## src/rtl/bcd_calendar_counter.sv

```systemverilog
// BCD calendar counter: day/month/year in BCD, one day per advance strobe.
// Optional build macro: BCD_CAL_SATURATE_EN -- hold at 9999-12-31 instead of
// wrapping to 0000-01-01.
module bcd_calendar_counter #(
  parameter logic [3:0] RST_YM = 4'd2,
  parameter logic [3:0] RST_YH = 4'd0,
  parameter logic [3:0] RST_YT = 4'd0,
  parameter logic [3:0] RST_YO = 4'd0
) (
  input  logic       clock,
  input  logic       reset,
  input  logic       advance,
  input  logic       load,
  input  logic [3:0] LdYM,
  input  logic [3:0] LdYH,
  input  logic [3:0] LdYT,
  input  logic [3:0] LdYO,
  output logic [3:0] YM,
  output logic [3:0] YH,
  output logic [3:0] YT,
  output logic [3:0] YO,
  output logic       MT,
  output logic [3:0] MO,
  output logic [1:0] DT,
  output logic [3:0] DO,
  output logic       LY,
  output logic       NewYear,
  output logic       LoadErr
);

  localparam int unsigned DigitW = 4;
  localparam logic [DigitW-1:0] Nine = 4'd9;

  // Two-digit BCD pair divisible by 4.
  function automatic logic div4(input logic [DigitW-1:0] tens, input logic [DigitW-1:0] ones);
    if (!tens[0]) return (ones == 4'd0) || (ones == 4'd4) || (ones == 4'd8);
    else          return (ones == 4'd2) || (ones == 4'd6);
  endfunction

  // Gregorian leap rule on BCD year digits.
  function automatic logic isLeap(input logic [DigitW-1:0] m, input logic [DigitW-1:0] h,
                                  input logic [DigitW-1:0] t, input logic [DigitW-1:0] o);
    if ((t == 4'd0) && (o == 4'd0)) return div4(m, h);
    else                            return div4(t, o);
  endfunction

  logic [DigitW-1:0] ymNext, yhNext, ytNext, yoNext, moNext, doNext;
  logic              mtNext, lyNext, newYearNext, loadErrNext;
  logic [1:0]        dtNext;
  logic [1:0]        lastDT;
  logic [DigitW-1:0] lastDO;
  logic              lastDay, lastMonth, ldValid;

  // Last day of the current month, as BCD tens/ones.
  always_comb begin
    lastDT = 2'd3;
    lastDO = 4'd1;
    if (!MT && (MO == 4'd2)) begin
      lastDT = 2'd2;
      lastDO = LY ? 4'd9 : 4'd8;
    end else if ((!MT && ((MO == 4'd4) || (MO == 4'd6) || (MO == 4'd9))) ||
                 (MT && (MO == 4'd1))) begin
      lastDO = 4'd0;
    end
  end

  assign lastDay   = (DT == lastDT) && (DO == lastDO);
  assign lastMonth = MT && (MO == 4'd2);
  assign ldValid   = (LdYM <= Nine) && (LdYH <= Nine) && (LdYT <= Nine) && (LdYO <= Nine);

  // Next-state: load beats advance; advance rolls day, month, then year.
  always_comb begin
    ymNext      = YM;
    yhNext      = YH;
    ytNext      = YT;
    yoNext      = YO;
    mtNext      = MT;
    moNext      = MO;
    dtNext      = DT;
    doNext      = DO;
    newYearNext = 1'b0;
    loadErrNext = 1'b0;
    if (load) begin
      if (ldValid) begin
        ymNext = LdYM;
        yhNext = LdYH;
        ytNext = LdYT;
        yoNext = LdYO;
        mtNext = 1'b0;
        moNext = 4'd1;
        dtNext = 2'd0;
        doNext = 4'd1;
      end else begin
        loadErrNext = 1'b1;
      end
    end else if (advance) begin
      if (!lastDay) begin
        if (DO == Nine) begin
          doNext = 4'd0;
          dtNext = 2'(DT + 2'd1);
        end else begin
          doNext = 4'(DO + 4'd1);
        end
      end else if (!lastMonth) begin
        dtNext = 2'd0;
        doNext = 4'd1;
        if (!MT && (MO == Nine)) begin
          mtNext = 1'b1;
          moNext = 4'd0;
        end else begin
          moNext = 4'(MO + 4'd1);
        end
      end else begin
`ifdef BCD_CAL_SATURATE_EN
        if (!((YM == Nine) && (YH == Nine) && (YT == Nine) && (YO == Nine))) begin
`else
        begin
`endif
          mtNext      = 1'b0;
          moNext      = 4'd1;
          dtNext      = 2'd0;
          doNext      = 4'd1;
          newYearNext = 1'b1;
          if (YO != Nine) yoNext = 4'(YO + 4'd1);
          else begin
            yoNext = 4'd0;
            if (YT != Nine) ytNext = 4'(YT + 4'd1);
            else begin
              ytNext = 4'd0;
              if (YH != Nine) yhNext = 4'(YH + 4'd1);
              else begin
                yhNext = 4'd0;
                ymNext = (YM == Nine) ? 4'd0 : 4'(YM + 4'd1);
              end
            end
          end
        end
      end
    end
    lyNext = isLeap(ymNext, yhNext, ytNext, yoNext);
  end

  // State register with synchronous reset.
  always_ff @(posedge clock) begin
    if (reset) begin
      YM      <= RST_YM;
      YH      <= RST_YH;
      YT      <= RST_YT;
      YO      <= RST_YO;
      MT      <= 1'b0;
      MO      <= 4'd1;
      DT      <= 2'd0;
      DO      <= 4'd1;
      LY      <= isLeap(RST_YM, RST_YH, RST_YT, RST_YO);
      NewYear <= 1'b0;
      LoadErr <= 1'b0;
    end else begin
      YM      <= ymNext;
      YH      <= yhNext;
      YT      <= ytNext;
      YO      <= yoNext;
      MT      <= mtNext;
      MO      <= moNext;
      DT      <= dtNext;
      DO      <= doNext;
      LY      <= lyNext;
      NewYear <= newYearNext;
      LoadErr <= loadErrNext;
    end
  end

endmodule

```

## config.mk

```make
export PLATFORM = asap7
export DESIGN_NAME = bcd_calendar_counter
export DESIGN_NICKNAME = d
export VERILOG_FILES = /design/src/rtl/bcd_calendar_counter.sv
export SDC_FILE = /design/constraint.sdc
export NUM_CORES = 1
export LEC_CHECK = 0
export BUFFER_PORTS_ARGS = -buffer_cell BUFx2_ASAP7_75t_R
export CAP_MARGIN = 20
export CORE_UTILIZATION = 62
export CORNER = TC
export CTS_CLUSTER_SIZE = 14
export DETAILED_ROUTE_END_ITERATION = 7
export GPL_TIMING_DRIVEN = 1
export PLACE_DENSITY_LB_ADDON = 0.3
export SLEW_MARGIN = 20
export SYNTH_ARGS = -nofsm -noshare
export SYNTH_HDL_FRONTEND = slang
export SYNTH_SLANG_ARGS = --single-unit
```

## constraint.sdc

```tcl
# times in ps, capacitances in fF
create_clock -name clock -period 980 [get_ports clock]
set_input_delay 98 -clock clock [delete_from_list [all_inputs] [get_ports clock]]
set_output_delay 98 -clock clock [all_outputs]
set_load 1 [all_outputs]
```

## asap7_excerpts/config.mk

```make
# Some lines of asap7/config.mk
# The design's config.mk overrides what is set with ?=.
export DONT_USE_CELLS          = *x1p*_ASAP7* *xp*_ASAP7*
export DONT_USE_CELLS          += SDF* ICG*
export PLACE_DENSITY ?= 0.60
export MIN_ROUTING_LAYER       ?= M2
export MIN_CLK_ROUTING_LAYER   ?= M4
export MAX_ROUTING_LAYER       ?= M7
```

## asap7_excerpts/tech.lef

```lef
# Some lines of asap7/lef/asap7_tech_1x_201209.lef
LAYER M2
  TYPE ROUTING ;
  DIRECTION HORIZONTAL ;
  WIDTH 0.018 ;
  PITCH 0.045 0.036 ;
END M2
LAYER M3
  TYPE ROUTING ;
  DIRECTION VERTICAL ;
  PITCH 0.036 ;
  WIDTH 0.018 ;
END M3
LAYER M4
  TYPE ROUTING ;
  DIRECTION HORIZONTAL ;
  PITCH 0.048 ;
  WIDTH 0.024 ;
END M4
LAYER M5
  TYPE ROUTING ;
  DIRECTION VERTICAL ;
  PITCH 0.048 ;
  WIDTH 0.024 ;
END M5
LAYER M6
  TYPE ROUTING ;
  DIRECTION HORIZONTAL ;
  PITCH 0.064 ;
  WIDTH 0.032 ;
END M6
LAYER M7
  TYPE ROUTING ;
  DIRECTION VERTICAL ;
  PITCH 0.064 ;
  WIDTH 0.032 ;
  TYPE ROUTING ;
  DIRECTION VERTICAL ;
END M7
# Some lines of asap7/lef/asap7sc7p5t_28_R_1x_220121a.lef
SITE asap7sc7p5t
  CLASS CORE ;
  SIZE 0.054 BY 0.270 ;
END asap7sc7p5t
```

## asap7_excerpts/setRC.tcl

```tcl
# Some lines of asap7/setRC.tcl
# kohm/um and fF/um, for estimates until the routed wires are extracted.
set_layer_rc -layer M2 -resistance 4.62311E-02 -capacitance 1.84542E-01
set_layer_rc -layer M3 -resistance 3.63251E-02 -capacitance 1.53955E-01
set_layer_rc -layer M4 -resistance 2.03083E-02 -capacitance 1.89434E-01
set_layer_rc -layer M5 -resistance 1.93005E-02 -capacitance 1.71593E-01
set_layer_rc -layer M6 -resistance 1.18619E-02 -capacitance 1.76146E-01
set_layer_rc -layer M7 -resistance 1.25311E-02 -capacitance 1.47030E-01
set_wire_rc -signal -resistance 3.23151E-02 -capacitance 1.73323E-01
set_wire_rc -clock -resistance 5.13971E-02 -capacitance 1.44549E-01
```

## asap7_excerpts/cells.lib

```liberty
/* Parts of the Liberty data used for synthesis and timing (excerpt, values as in the source).
   Cells: for some kinds of gate, the type with the most instances after synthesis of run 1. It also
   covers part of the worst setup path after layout of run 1. Some of that path's arcs have their
   delay table, in full. Units and nominal conditions, the same in each file, are given once. Other
   cells, attributes and tables are omitted. */
/* asap7/lib/NLDM/asap7sc7p5t_AO_RVT_TT_nldm_211120.lib.gz */
library (asap7sc7p5t_AO_RVT_TT_nldm_211120) {
  delay_model : table_lookup;
  capacitive_load_unit (1,ff);
  leakage_power_unit : "1pW";
  time_unit : "1ps";
  voltage_unit : "1V";
  nom_temperature : 25;
  nom_voltage : 0.7;
  operating_conditions (PVT_0P7V_25C) {
    process : 1;
    temperature : 25;
    voltage : 0.7;
  }
  lu_table_template (delay_template_7x7_x1) {
    variable_1 : input_net_transition;
    variable_2 : total_output_net_capacitance;
  }
  cell (AO21x1_ASAP7_75t_R) {
    area : 0.08748;
    leakage_power () {
      value : 121.333;
    }
    pin (Y) {
      direction : output;
      function : "(A1 * A2) + (B)";
      max_capacitance : 46.08;
    }
    pin (A1) {
      direction : input;
      capacitance : 0.556025;
    }
    pin (A2) {
      direction : input;
      capacitance : 0.57002;
    }
    pin (B) {
      direction : input;
      capacitance : 0.570737;
    }
  }
  cell (AOI21x1_ASAP7_75t_R) {
    area : 0.11664;
    pin (Y) {
      direction : output;
      function : "(!A1 * !B) + (!A2 * !B)";
      max_capacitance : 23.04;
      timing () {
        related_pin : "A1";
        timing_sense : negative_unate;
        timing_type : combinational;
        cell_fall (delay_template_7x7_x1) {
          index_1 ("5, 10, 20, 40, 80, 160, 320");
          index_2 ("0.36, 0.72, 1.44, 2.88, 5.76, 11.52, 23.04");
          values ( \
            "6.9247, 8.00895, 10.1289, 14.2799, 22.5099, 38.838, 71.5147", \
            "8.50124, 9.59464, 11.6793, 15.8575, 24.0835, 40.409, 73.1227", \
            "10.8871, 12.3065, 14.8763, 19.2206, 27.3657, 43.7184, 76.4218", \
            "13.9507, 15.9235, 19.3821, 25.0564, 34.2292, 50.5157, 82.9706", \
            "17.9599, 20.5863, 25.2465, 32.6864, 45.0458, 64.0724, 96.4819", \
            "23.1879, 26.6457, 32.806, 42.8356, 59.5936, 84.6131, 123.871", \
            "29.6373, 34.2868, 42.3219, 55.9951, 78.002, 112.476, 164.129" \
          );
        }
      }
    }
    pin (A1) {
      direction : input;
      capacitance : 1.11252;
    }
    pin (A2) {
      direction : input;
      capacitance : 0.963289;
    }
    pin (B) {
      direction : input;
      capacitance : 1.13437;
    }
  }
}
/* asap7/lib/NLDM/asap7sc7p5t_INVBUF_RVT_TT_nldm_220122.lib.gz */
library (asap7sc7p5t_INVBUF_RVT_TT_nldm_211120) {
  cell (INVx1_ASAP7_75t_R) {
    area : 0.04374;
    leakage_power () {
      value : 51.1588;
    }
    pin (Y) {
      direction : output;
      function : "!A";
      max_capacitance : 46.08;
    }
    pin (A) {
      direction : input;
      capacitance : 0.619928;
    }
  }
}
/* asap7/lib/NLDM/asap7sc7p5t_OA_RVT_TT_nldm_211120.lib.gz */
library (asap7sc7p5t_OA_RVT_TT_nldm_211120) {
  cell (OA21x2_ASAP7_75t_R) {
    area : 0.10206;
    leakage_power () {
      value : 177.822;
    }
    pin (Y) {
      direction : output;
      function : "(A1 * B) + (A2 * B)";
      max_capacitance : 92.16;
    }
    pin (A1) {
      direction : input;
      capacitance : 0.554684;
    }
    pin (A2) {
      direction : input;
      capacitance : 0.584891;
    }
    pin (B) {
      direction : input;
      capacitance : 0.572654;
    }
  }
}
/* asap7/lib/NLDM/asap7sc7p5t_SEQ_RVT_TT_nldm_220123.lib */
library (asap7sc7p5t_SEQ_RVT_TT_nldm_220123) {
  lu_table_template (delay_template_7x7) {
    variable_1 : input_net_transition;
    variable_2 : total_output_net_capacitance;
  }
  cell (DFFHQNx1_ASAP7_75t_R) {
    area : 0.2916;
    leakage_power () {
      value : 229.737;
    }
    pin (QN) {
      direction : output;
      function : "IQN";
      max_capacitance : 46.08;
      timing () {
        related_pin : "CLK";
        timing_sense : non_unate;
        timing_type : rising_edge;
        cell_rise (delay_template_7x7) {
          index_1 ("5, 10, 20, 40, 80, 160, 320");
          index_2 ("0.72, 1.44, 2.88, 5.76, 11.52, 23.04, 46.08");
          values ( \
            "46.8856, 51.7585, 59.6949, 73.0025, 96.6372, 142.289, 233.065", \
            "48.6113, 53.4897, 61.4278, 74.7336, 98.3684, 144.016, 234.801", \
            "51.8696, 56.7494, 64.6866, 77.9935, 101.628, 147.28, 238.056", \
            "57.2704, 62.1524, 70.0953, 83.3979, 107.046, 152.682, 243.462", \
            "64.7174, 69.5804, 77.5282, 90.8352, 114.478, 160.117, 250.894", \
            "74.8327, 79.7006, 87.6505, 100.964, 124.6, 170.263, 261.046", \
            "88.0252, 92.9301, 100.866, 114.184, 137.832, 183.475, 274.383" \
          );
        }
      }
    }
    pin (CLK) {
      direction : input;
      capacitance : 0.474736;
    }
    pin (D) {
      direction : input;
      capacitance : 0.558822;
    }
    ff (IQN,IQNN) {
      clocked_on : "CLK";
      next_state : "!D";
    }
  }
}
/* asap7/lib/NLDM/asap7sc7p5t_SIMPLE_RVT_TT_nldm_211120.lib.gz */
library (asap7sc7p5t_SIMPLE_RVT_TT_nldm_211120) {
  cell (AND2x2_ASAP7_75t_R) {
    area : 0.08748;
    leakage_power () {
      value : 149.786;
    }
    pin (Y) {
      direction : output;
      function : "(A * B)";
      max_capacitance : 92.16;
    }
    pin (A) {
      direction : input;
      capacitance : 0.483326;
    }
    pin (B) {
      direction : input;
      capacitance : 0.526322;
    }
  }
}
```

## Word-level counts from Yosys, hierarchy flattened

Cells that the tools add are included.

| word-level totals | value |
|---|---|
| register bits after elaboration | 30 |
| bits in latches | 0 |
| RAM bits | 0 |
| bits in read-only memories | 0 |
| output and inout bits | 30 |
| word-level logic and storage cells | 145 |
| memories kept | 0 |

| operators by class | value |
|---|---|
| add/sub/neg operators | 7 |
| multiply operators | 0 |
| divide/modulo/power cells | 0 |
| magnitude comparators | 4 |
| equal/unequal tests | 24 |
| shift operators | 0 |
| muxes and demuxes | 60 |
| bitwise gates (word level) | 3 |
| reductions and logical operators | 35 |

Operators with widths:

| cell | number |
|---|---|
| 4-bit two-way mux | 41 |
| 4-bit by 1-bit adder with 4-bit output, second input constant | 6 |
| 4-bit by 3-bit equality test with 1-bit output, second input constant | 6 |
| 4-bit equality test, second input constant | 5 |
| 4-bit less-or-equal comparator, second input constant | 4 |
| 1-bit two-way mux | 14 |
| 4-bit by 2-bit equality test with 1-bit output, second input constant | 3 |
| 4-bit logical NOT | 3 |
| 4-bit inequality test, second input constant | 3 |
| 1-bit logical AND | 10 |
| 2-bit two-way mux | 5 |
| 1-bit logical OR | 9 |
| 7-bit AND reduction | 1 |
| 2-bit inequality test, second input constant | 3 |
| 3-bit AND reduction | 2 |
| 2-bit nonzero test | 3 |
| 3-bit nonzero test | 2 |
| 4-bit by 1-bit equality test with 1-bit output, second input constant | 1 |
| 4-bit equality test | 1 |
| 4-bit AND reduction | 1 |
| 4-bit OR reduction | 1 |
| 1-bit NOT | 3 |
| 2-bit by 1-bit adder with 2-bit output, second input constant | 1 |
| 2-bit equality test | 1 |
| 4 further kinds | 4 |

## Depth between registers and ports, before layout

Gate-level depths: netlist of run 1.

| logic depth | value |
|---|---|
| depth after elaboration | 17 |
| mapped depth | 11 |
| depth with buffers taken out | 9 |

## Worst setup path after synthesis of run 1

No wires, ideal clock.

| timing path | value |
|---|---|
| kind | flip-flop to flip-flop |
| start | register MO[3] |
| end | register LY |
| library setup time | 21.4 ps |
| arrival time | 370.9 ps |
| required time | 958.6 ps |
| setup slack | 587.7 ps |
| cell stages (with the launch flop) | 11 |
| buffers on the path | 1 |
| period minus slack after synthesis | 392.3 ps |
| cell sequence | DFFHQNx1 -> BUFx12f -> AND2x4 -> AND5x1 -> AOI221x1 -> AOI221x1 -> AND5x1 -> OR3x2 -> AO211x2 -> AO21x1 -> AOI22x1 |

| on the way | value |
|---|---|
| word-level cells in the longest chain between the ends | 17 |
| elaborated cells on any way between the ends | 55 |

RTL lines:

| what | RTL line | source |
|---|---|---|
| from (decl) | 23 | `output logic [3:0] MO,` |
| from (signal assigned) | 163 | `MO <= moNext;` |
| 4-bit by 3-bit equality test with 1-bit output | 61 | `end else if ((!MT && ((MO == 4'd4) \|\| (MO == 4'd6) \|\| (MO == 4'd9))) \|\|` |
| 1-bit logical OR (2 in a row) | 61 |  |
| 1-bit logical AND | 61 |  |
| 1-bit logical OR | 61 |  |
| 1-bit two-way mux | 61 |  |
| 4-bit two-way mux | 58 | `if (!MT && (MO == 4'd2)) begin` |
| 4-bit equality test | 67 | `assign lastDay = (DT == lastDT) && (DO == lastDO);` |
| 1-bit logical AND | 67 |  |
| 4-bit two-way mux | 97 | `if (!lastDay) begin` |
| 4-bit two-way mux | 96 | `end else if (advance) begin` |
| 4-bit two-way mux | 83 | `if (load) begin` |
| 4-bit by 3-bit equality test with 1-bit output (tied with other cells) | 36 | `if (!tens[0]) return (ones == 4'd0) \|\| (ones == 4'd4) \|\| (ones == 4'd8);` |
| 1-bit logical OR (2 in a row) | 36 |  |
| 1-bit two-way mux | 36 |  |
| 1-bit two-way mux (*) | 43 | `if ((t == 4'd0) && (o == 4'd0)) return div4(m, h);` |
| to (signal assigned) | 154 | `LY <= isLeap(RST_YM, RST_YH, RST_YT, RST_YO);` |
| to (signal assigned) | 166 | `LY <= lyNext;` |
| to (decl) | 26 | `output logic LY,` |

Mark *: on every way between the ends. The rest lies on a longest branch, timed or not. The select of a mux whose other input is x is not followed.
A chain may end at the register's enable or synchronous reset.

## Final worst setup path of run 1

| timing path | value |
|---|---|
| start | register MT |
| end | register LY |

| on the way | value |
|---|---|
| word-level cells in the longest chain between the ends | 15 |
| elaborated cells on any way between the ends | 49 |

RTL lines:

| what | RTL line | source |
|---|---|---|
| from (decl) | 22 | `output logic MT,` |
| from (signal assigned) | 162 | `MT <= mtNext;` |
| 1-bit logical NOT | 58, 61 |  |
| 1-bit logical AND | 61 |  |
| 1-bit logical OR | 61 |  |
| 1-bit two-way mux | 61 |  |
| 4-bit two-way mux | 58 |  |
| 4-bit equality test | 67 |  |
| 1-bit logical AND | 67 |  |
| 4-bit two-way mux | 97 |  |
| 4-bit two-way mux | 96 |  |
| 4-bit two-way mux | 83 |  |
| 4-bit by 3-bit equality test with 1-bit output (tied with other cells) | 36 |  |
| 1-bit logical OR (2 in a row) | 36 |  |
| 1-bit two-way mux | 36 |  |
| 1-bit two-way mux (*) | 43 |  |

Marks and branches as above.

## Cells and area after synthesis of run 1, for the excerpt's cell types

Instances and area:

| cell | number | total area (µm²) |
|---|---|---|
| INVx1 | 35 | 1.531 |
| DFFHQNx1 | 30 | 8.748 |
| AO21x1 | 24 | 2.100 |
| AND2x2 | 22 | 1.925 |
| OA21x2 | 19 | 1.939 |
| AOI21x1 | 8 | 0.933 |
| types not in the excerpt (39) | 179 | 20.456 |
| all cells | 317 | 37.631 |

## Worst setup path after layout of run 1, arc by arc

With extracted wires. A load is pins plus wire; the timer also models wire resistance, so a delay can differ from the table's value at that load.

| start of the path | value |
|---|---|
| kind | flip-flop to flip-flop |
| clock arrival at the launching flip-flop | 49.2 ps |

Arc by arc:

| cell | arc | edge in and out | wire delay to the input (ps) | input slew (ps) | fanout | load (fF) | cell delay (ps) |
|---|---|---|---|---|---|---|---|
| DFFHQNx1 | CLK -> QN | rise -> rise | 0.0 | 27.3 | 9 | 11.17 | 100.7 |
| INVx8 | A -> Y | rise -> fall | 2.9 | 112.1 | 5 | 3.22 | 15.5 |
| OR5x1 | E -> Y | fall -> fall | 0.2 | 20.1 | 3 | 2.72 | 59.3 |
| OR4x1 | D -> Y | fall -> fall | 0.2 | 31.8 | 3 | 3.31 | 53.6 |
| AOI221x1 | A2 -> Y | fall -> rise | 0.7 | 32.8 | 6 | 5.84 | 50.2 |
| AOI21x1 | A1 -> Y | rise -> fall | 0.8 | 94.0 | 4 | 2.66 | 33.1 |
| AO221x1 | B1 -> Y | fall -> fall | 0.4 | 39.2 | 3 | 3.08 | 46.4 |
| AO211x2 | C -> Y | fall -> fall | 0.3 | 28.7 | 1 | 0.68 | 27.2 |
| AO21x1 | A1 -> Y | fall -> fall | 0.1 | 8.3 | 1 | 1.59 | 24.2 |
| AOI22x1 | B1 -> Y | fall -> rise | 0.3 | 15.8 | 1 | 0.71 | 15.4 |

| end of the path | value |
|---|---|
| arrival time | 480.7 ps |
| required time | 1014.8 ps |
| setup slack | 534.1 ps |

==> results.sh, run 1 <==
export IMPL_yosysUniqueCellTypes=45
export IMPL_boundaryPins=50
export IMPL_post_synth_top_count_cell="INVx1"
export IMPL_rsz0062_at_grt="no"
export IMPL_max_slew_margin_rel_pct=52.2
export IMPL_ant_nets=0
export IMPL_num_fill_cells=352
export IMPL_drcViolationCount=0
export IMPL_period_needed_ps=446
export IMPL_postCtsHoldBufs=0
export IMPL_p_per_area_nw_per_um2=2040
export IMPL_synthCells=317
export IMPL_drt_vias_per_instance=8.09
export IMPL_placement_rows=28
export IMPL_ir_worst_vdd_uv=536
export IMPL_dieWidth_um=9.79
export IMPL_cts_tree="built"
export IMPL_hold_path_class="reg2reg"
export IMPL_clkSinkCount=30
export IMPL_nNetsFinal=378
export IMPL_first_pass_iters=4
export IMPL_drtIter0Drc=87
export IMPL_required_ps=1015
export IMPL_wl_um=856
export IMPL_setup_viol=0
export IMPL_yosysSeqAreaShare_pct=23.2
export IMPL_yosysWarnings=1
export IMPL_slew_violations=0
export IMPL_avgSynthCellArea_um2=0.119
export IMPL_cp_data_arrival_time_ps=481
export IMPL_clk_pin_slew_ps=32
export IMPL_start_util_pct=64.5
export IMPL_status="complete, no violations"
export IMPL_slowest_stage="DFFHQNx1"
export IMPL_preCtsSetupSlack_ps=520
export IMPL_synthToLayoutAreaGrowth_pct=10.5
export IMPL_crit_path_max_fanout=9
export IMPL_diodes=0
export IMPL_cp_end_kind="register"
export IMPL_finalNonFillerCells=414
export IMPL_path_class="reg2reg"
export IMPL_finalCoreUtilization_pct=71.2
export IMPL_ys_top_cells_by_count="INVx1 (35), DFFHQNx1 (30), AO21x1 (24)"
export IMPL_worstMarginPinSlew_ps=153
export IMPL_critPathLaunchType="register"
export IMPL_finalCritPeriodShare_pct=45.5
export IMPL_synthFlopType="DFFHQNx1"
export IMPL_ys_ff_latch=30
export IMPL_cts_max_level=2
export IMPL_first_global_vias=3004
export IMPL_tns_ps=0
export IMPL_synth_async_reset_ratio_pct=0
export IMPL_routabilityCongestion=0.589
export IMPL_syn_area_um2=37.6
export IMPL_grt_pass1_wl_um=1380
export IMPL_routedWlPerCell_um=2.07
export IMPL_wl_m2_um=304
export IMPL_grt_usage_pct=10.9
export IMPL_cts_buffers_inserted=5
export IMPL_multi_input_area_um2=25.0
export IMPL_cts_root_buf="BUFx2"
export IMPL_worst_path_largest_cell_delay_ps=101
export IMPL_die_area_um2=95.8
export IMPL_clockBufferDepth=2
export IMPL_highest_layer="M5"
export IMPL_num_vias=3349
export IMPL_post_cts_resized=0
export IMPL_leakage_nw=37.0
export IMPL_route_m3_wl_um=397
export IMPL_drive_gt1_share_pct=35.5
export IMPL_worst_slack_ps=534
export IMPL_core_area_um2=58.4
export IMPL_place_area_um2=41.0
export IMPL_synth_largest_area_cell="DFFHQNx1"
export IMPL_io_buffers=49
export IMPL_finClkSkew_ps=5.58
export IMPL_wl_m4_um=115
export IMPL_gr_total_overflow=0
export IMPL_cts_setup_buffers=0
export IMPL_path_cells="INVx8, OR5x1, OR4x1, AOI221x1, AOI21x1, AO221x1, AO211x2, AO21x1, AOI22x1"
export IMPL_syn_nets=337
export IMPL_fmax_mhz=2240
export IMPL_insertion_delay_ps=51
export IMPL_dp_hpwl_um=650
export IMPL_grt_max_degree=37
export IMPL_yosysTopAreaCellShare_pct=23.2
export IMPL_hold_viol=0
export IMPL_max_cap_violations=0
export IMPL_placed_cells=407
export IMPL_regArea_um2=8.75
export IMPL_synth_area_leaders="DFFHQNx1 (23%), AO21x1 (5.6%), OA21x2 (5.2%)"
export IMPL_die_h_um=9.79
export IMPL_final_area_um2=41.6
-- worst max-delay path: cells and delay by family, from the launching register on --
kind | cells | cell delay, ps
AO/OA/AOI/OAI | 6 | 197
buffers and inverters | 1 | 15
AND/OR/NAND/NOR | 2 | 113
flip-flops | 1 | 101
-- final cells by class --
| cell class | instances | area share (%) |
|---|---|---|
| timing repair buffer | 49 | 8.59 |
| clock buffer | 6 | 1.16 |
| clock inverter | 1 | 0.175 |
| multi-input combinational | 232 | 60.2 |
| tap | 56 | 3.93 |
| sequential | 30 | 21.0 |
| inverter | 40 | 4.87 |
-- layer usage --
layer	up-vias	track usage, %
M1	1253	-
M2	1719	25.2
M3	331	20.8
M4	46	3.52
M5	0	3.54
M6	0	0
M7	-	0
-- report_power, final --
part | internal (mW) | switching (mW)
Combinational | 0.0110 | 0.0129
Clock | 0.00748 | 0.0125
Sequential | 0.0383 | 0.00253
Total | 0.0567 | 0.0280
-- cell families after synthesis --
group / share of synthesized area [%]
AND/OR/NAND/NOR: 36.0
buffers and inverters: 10.2
AO/OA/AOI/OAI: 29.3
flip-flops: 23.2
XOR/XNOR: 1.32
-- cells in the final DEF, fill, tap and decap left out, drive strengths merged, types with 10 or more instances in the layout --
| master | count |
|---|---|
| AND2 | 23 |
| AND3 | 16 |
| AND4 | 14 |
| AND5 | 10 |
| AO21 | 24 |
| BUF | 55 |
| DFFHQN | 30 |
| INV | 41 |
| NAND2 | 13 |
| NOR2 | 15 |
| OA21 | 19 |
| OAI21 | 11 |
| OR3 | 14 |
| OR4 | 15 |
-- state kept, by name, summed over array words and instances (netlist names) --
signal,cells
YM,4
LY,1
NewYear,1
LoadErr,1
MT,1
YH,4
MO,4
DO,4
DT,2
YT,4
YO,4
-- per-stage QoR --
step | hold slack, ps | power, mW
finish | 70.9 | 0.0847
global route | 72.0 | 0.0869
CTS | 71.4 | 0.0847
detailed placement | 71.7 | 0.0660
global placement | 71.4 | 0.0657
floorplan | 68.3 | 0.0613
-- final timing paths --
path | from | end | slack, ps | cells after the start
min reg2reg | DT[1] | DT[1] | 71 | 2
max reg2reg | MT | LY | 534 | 9
max | MT | LY | 534 | 9
min | DT[1] | DT[1] | 71 | 2
Note: power is estimated with default switching activity, not from simulation.
==> run 2, diff against run 1 <==
--- a/config.mk
+++ b/config.mk
@@ -7,7 +7,7 @@
 export LEC_CHECK = 0
 export BUFFER_PORTS_ARGS = -buffer_cell BUFx2_ASAP7_75t_R
 export CAP_MARGIN = 20
-export CORE_UTILIZATION = 62
+export CORE_UTILIZATION = 57
 export CORNER = TC
 export CTS_CLUSTER_SIZE = 14
 export DETAILED_ROUTE_END_ITERATION = 7
==> constraint.sdc (replaced) <==
# times in ps, capacitances in fF
create_clock -name clock -period 462 [get_ports clock]
set_input_delay 46.2 -clock clock [delete_from_list [all_inputs] [get_ports clock]]
set_output_delay 46.2 -clock clock [all_outputs]
set_load 1 [all_outputs]
==> results.sh, run 2 (synthesis results as in run 1) <==
export IMPL_status="complete, no violations"
export IMPL_leakage_nw=38.1
export IMPL_first_global_vias=3056
export IMPL_cp_end_kind="register"
export IMPL_period_needed_ps=435
export IMPL_path_cells="INVx8, OR5x1, OR4x1, AOI221x1, AOI21x1, AO221x1, AO211x2, AO21x1, AOI22x1"
export IMPL_max_cap_violations=0
export IMPL_min_to="YM[3]"
export IMPL_finalCritPeriodShare_pct=94.3
export IMPL_num_vias=3385
export IMPL_diodes=0
export IMPL_cts_setup_buffers=0
export IMPL_routedWlPerCell_um=2.06
export IMPL_finClkSkew_ps=5.16
export IMPL_cts_buffers_inserted=5
export IMPL_gr_total_overflow=0
export IMPL_startpoint="MT"
export IMPL_worstMarginPinSlew_ps=113
export IMPL_reg2reg_slack_ps=27
export IMPL_drive_gt1_share_pct=36.5
export IMPL_die_h_um=10.1
export IMPL_fmax_mhz=2300
export IMPL_placed_cells=414
export IMPL_drcViolationCount=0
export IMPL_critPathBufInv=1
export IMPL_clockBufferDepth=2
export IMPL_cts_max_level=2
export IMPL_core_area_um2=63.0
export IMPL_finalCoreUtilization_pct=67.3
export IMPL_r2r_start="MT"
export IMPL_ant_nets=0
export IMPL_cts_tree="built"
export IMPL_r2r_end="LY"
export IMPL_finalNonFillerCells=422
export IMPL_hold_path_class="in2reg"
export IMPL_cp_data_arrival_time_ps=474
export IMPL_ir_worst_vdd_uv=1250
export IMPL_grt_pass1_wl_um=1390
export IMPL_p_per_area_nw_per_um2=4670
export IMPL_routabilityCongestion=0.599
export IMPL_final_common_cell="BUFx2"
export IMPL_grt_max_degree=25
export IMPL_insertion_delay_ps=54
export IMPL_holdWs_ps=16.7
export IMPL_first_pass_iters=2
export IMPL_wl_um=871
export IMPL_io_buffers=49
export IMPL_cts_root_buf="BUFx2"
export IMPL_post_cts_resized=0
export IMPL_postCtsHoldBufs=0
export IMPL_critical_path_top_delay_family="compound AO/OA/AOI/OAI gates"
export IMPL_setup_viol=0
export IMPL_drt_vias_per_instance=8.02
export IMPL_die_area_um2=103
export IMPL_placement_rows=29
export IMPL_start_util_pct=59.7
export IMPL_grt_usage_pct=10.6
export IMPL_tns_ps=0
export IMPL_required_ps=501
export IMPL_synthToLayoutAreaGrowth_pct=12.6
export IMPL_rsz0062_at_grt="no"
export IMPL_dieWidth_um=10.1
export IMPL_r2r_cells=9
export IMPL_dp_hpwl_um=672
export IMPL_worstHoldStart="LdYM[3]"
export IMPL_worst_path_largest_cell_delay_ps=102
export IMPL_num_fill_cells=378
export IMPL_hold_viol=0
export IMPL_holdPathStages=3
export IMPL_drtIter0Drc=71
export IMPL_slew_violations=0
export IMPL_clk_pin_slew_ps=34
export IMPL_max_slew_margin_rel_pct=64.8
export IMPL_slowest_stage="DFFHQNx1"
export IMPL_path_class="reg2reg"
export IMPL_clkSinkCount=30
export IMPL_crit_cells=9
export IMPL_nNetsFinal=383
export IMPL_boundaryPins=50
export IMPL_final_cell_mix="BUFx2 (54), INVx1 (35), DFFHQNx1 (30), AO21x1 (24), AND2x2 (22)"
export IMPL_critPathLaunchType="register"
export IMPL_crit_path_max_fanout=9
run 2: changes by cell type in the layout (fill, tap and decap cells not counted), sizes merged:
| cell | previous run | this run |
|---|---|---|
| BUF | 55 | 61 |
run 2: worst max path at each step:
stage / endpoint / slack (ps)
after floorplan: LY / 70
after global placement: LY / 39
after detailed placement: LY / 34
after CTS: LY / 31
after global routing: LY / 12
final: LY / 27
run 2: stage by stage:
stage | setup slack [ps] | instance area [µm²] | power [mW]
floorplan | 69.7 | 37.6 | 0.130
global placement | 39.4 | 41.5 | 0.141
detailed placement | 33.6 | 41.5 | 0.141
CTS | 30.7 | 42.4 | 0.197
global route | 12.4 | 42.4 | 0.203
finish | 26.6 | 42.4 | 0.198
run 2: tightest hold or removal path: cells and delay by family:
| kind | cells | cell delay (ps) |
|---|---|---|
| AOI/OAI and AO/OA | 2 | 22 |
| buffers and inverters | 1 | 18 |
run 2: area by class of cell:
class                           count  area (µm²)  share of cell area (%)
Tap cell                           58        1.69                    3.99
Inverter                           40        2.03                    4.78
Sequential cell                    30        8.75                    20.6
Clock inverter                      1      0.0729                   0.172
Clock buffer                        7       0.773                    1.82
Multi-Input combinational cell    232        25.0                    59.1
Timing Repair Buffer               54        4.01                    9.46
run 2: per-layer routing:
layer	vias up	part of all wire [%]	GRT usage [%]	wire, µm
M1	1263	-	-	-
M2	1747	34	25.0	295
M3	322	46	19.7	399
M4	53	15	3.16	131
M5	0	5.1	4.10	44
M6	0	0	0.130	0
M7	-	0	0	0
run 2: where the power goes:
part / leakage (nW) / internal [mW] / switching (mW) / total, mW
combinational: 30.4 / 0.0242 / 0.0281 / 0.0523
sequential: 6.63 / 0.0811 / 0.00477 / 0.0859
clock: 1.03 / 0.0299 / 0.0297 / 0.0596
total: 38.1 / 0.135 / 0.0625 / 0.198
==> run 3, diff against run 2 <==
--- a/config.mk
+++ b/config.mk
@@ -5,14 +5,16 @@
 export SDC_FILE = /design/constraint.sdc
 export NUM_CORES = 1
 export LEC_CHECK = 0
+export ABC_AREA = 1
 export BUFFER_PORTS_ARGS = -buffer_cell BUFx2_ASAP7_75t_R
 export CAP_MARGIN = 20
-export CORE_UTILIZATION = 57
+export CORE_UTILIZATION = 58
 export CORNER = TC
 export CTS_CLUSTER_SIZE = 14
 export DETAILED_ROUTE_END_ITERATION = 7
 export GPL_TIMING_DRIVEN = 1
 export PLACE_DENSITY_LB_ADDON = 0.3
+export SKIP_LAST_GASP = 1
 export SLEW_MARGIN = 20
 export SYNTH_ARGS = -nofsm -noshare
 export SYNTH_HDL_FRONTEND = slang
==> results.sh, run 3 <==
export IMPL_status="complete, no violations"
export IMPL_synth_async_reset_ratio_pct=0
export IMPL_io_buffers=49
export IMPL_insertion_delay_ps=52
export IMPL_drcViolationCount=0
export IMPL_crit_path_max_fanout=8
export IMPL_synth_largest_area_cell="DFFHQNx1"
export IMPL_wl_m2_um=311
export IMPL_synthCells=348
export IMPL_wl_um=819
export IMPL_worstMarginPinSlew_ps=107
export IMPL_post_synth_top_count_cell="INVx1"
export IMPL_syn_nets=368
export IMPL_clkSinkCount=30
export IMPL_critPathBufInv=0
export IMPL_leakage_nw=41.1
export IMPL_drt_vias_per_instance=6.84
export IMPL_routabilityCongestion=0.586
export IMPL_synth_area_leaders="DFFHQNx1 (22%), NOR2x1 (11%), AOI21x1 (9.8%)"
export IMPL_p_per_area_nw_per_um2=4620
export IMPL_post_cts_resized=0
export IMPL_clockBufferDepth=2
export IMPL_hold_viol=0
export IMPL_nNetsFinal=414
export IMPL_cp_data_arrival_time_ps=473
export IMPL_cts_setup_buffers=0
export IMPL_cts_root_buf="BUFx2"
export IMPL_max_slew_margin_rel_pct=66.7
export IMPL_avgSynthCellArea_um2=0.113
export IMPL_required_ps=499
export IMPL_cts_max_level=2
export IMPL_placement_rows=30
export IMPL_ys_ff_latch=30
export IMPL_clk_pin_slew_ps=32
export IMPL_drtIter0Drc=41
export IMPL_path_cells="NOR3x1, NAND2x1, NAND2x1, OAI21x1, AOI21x1, NAND3x2, NOR2x2, AOI21x1, AOI21x1, NAND2x1, NOR2x1, NAND2x1, OAI21x1, NAND2x2"
export IMPL_grt_pass1_wl_um=1330
export IMPL_hold_path_class="in2reg"
export IMPL_period_needed_ps=436
export IMPL_final_cell_mix="BUFx2 (54), INVx1 (50), NOR2x1 (49), AOI21x1 (33)"
export IMPL_dieWidth_um=10.2
export IMPL_grt_usage_pct=10.1
export IMPL_ir_worst_vdd_uv=2040
export IMPL_final_common_cell="BUFx2"
export IMPL_routedWlPerCell_um=1.80
export IMPL_boundaryPins=50
export IMPL_yosysSeqAreaShare_pct=22.3
export IMPL_yosysTopAreaCellShare_pct=22.3
export IMPL_critical_path_top_delay_family="simple AND/OR/NAND/NOR gates"
export IMPL_holdWs_ps=33.7
export IMPL_max_cap_violations=0
export IMPL_yosysUniqueCellTypes=32
export IMPL_rsz0062_at_grt="no"
export IMPL_path_class="reg2reg"
export IMPL_drive_gt1_share_pct=27.1
export IMPL_finalCritPeriodShare_pct=94.3
export IMPL_cts_tree="built"
export IMPL_ant_nets=0
export IMPL_syn_area_um2=39.3
export IMPL_crit_top_cell="NAND2x1"
export IMPL_slew_violations=0
export IMPL_postCtsHoldBufs=0
export IMPL_route_m3_wl_um=374
export IMPL_finClkSkew_ps=4.84
export IMPL_die_area_um2=105
export IMPL_cts_buffers_inserted=5
export IMPL_gr_total_overflow=0
export IMPL_yosysWarnings=1
export IMPL_synthFlopType="DFFHQNx1"
export IMPL_grt_max_degree=20
export IMPL_dp_hpwl_um=663
export IMPL_fmax_mhz=2300
export IMPL_num_vias=3112
export IMPL_wl_m4_um=96
export IMPL_critPathLaunchType="register"
export IMPL_worst_path_largest_cell_delay_ps=99
export IMPL_tns_ps=0
export IMPL_first_pass_iters=4
export IMPL_cp_end_kind="register"
export IMPL_slowest_stage="DFFHQNx1"
export IMPL_setup_viol=0
export IMPL_ys_top_cells_by_count="INVx1 (50), NOR2x1 (49), AOI21x1 (33)"
export IMPL_die_h_um=10.2
export IMPL_start_util_pct=59.5
export IMPL_core_area_um2=66.0
export IMPL_num_fill_cells=376
export IMPL_diodes=0
export IMPL_first_global_vias=2958
export IMPL_synthToLayoutAreaGrowth_pct=14.6
-- run 3: changes by cell type after synthesis, moves of 15 or more --
cell	change
OA21x2	-16
NOR2x1	+34
OAI21x1	+19
INVx1	+15
AOI21x1	+25
NAND2x1	+17
-- run 3: cell families after synthesis --
kind of cell / after synthesis / synth area share [%]
AND/OR/NAND/NOR: 138 / 35.5
AO/OA/AOI/OAI: 103 / 29.8
flip-flops: 30 / 22.3
buffers and inverters: 69 / 9.20
XOR/XNOR: 8 / 3.27
-- run 3: final cells by class --
type | instances | area, µm² | area share [%]
Multi-Input combinational cell | 249 | 26.9 | 59.8
Timing Repair Buffer | 51 | 3.81 | 8.45
Clock buffer | 8 | 1.12 | 2.49
Sequential cell | 30 | 8.75 | 19.4
Inverter | 57 | 2.67 | 5.93
Tap cell | 60 | 1.75 | 3.89
-- run 3: path summary, 6_finish.rpt --
check	from	depth (start not counted)	end	slack [ps]
worst max register to register	MT	14	LY	26
worst max-delay path	MT	14	LY	26
worst min register to register	YO[1]	3	YO[1]	85
worst min-delay path	LdYT[1]	4	YT[1]	34
-- run 3: metal layers --
metal  global-route usage, %  share of wire [%]  vias up
M7                         0                  0        -
M6                         0                  0        0
M5                      3.50                4.4        0
M4                      2.72                 12       36
M3                      19.3                 46      214
M2                      23.7                 38     1625
M1                         -                  -     1237
-- run 3: per-stage QoR --
step           util [%]  cells  setup slack (ps)  cell area (µm²)  total power, mW
2_1_floorplan         -    348              74.0             39.3            0.126
3_3_place_gp       66.5    447              48.9             43.9            0.136
3_5_place_dp       66.5    447              41.8             43.9            0.137
4_1_cts            68.2    455              32.2             45.0            0.208
5_1_grt            68.2    455              8.93             45.0            0.213
6_report           68.2    455              26.3             45.0            0.208
-- run 3: power breakdown --
group          switching, mW  internal, mW
combinational         0.0286        0.0190
sequential           0.00497        0.0809
clock                 0.0291        0.0453
-- run 3: worst register-to-register path, delay by kind of cell (launching register included) --
family	cells	stage delay, ps
DFF	1	99
and+or+nand+nor	9	217
AOI/OAI and AO/OA	5	106
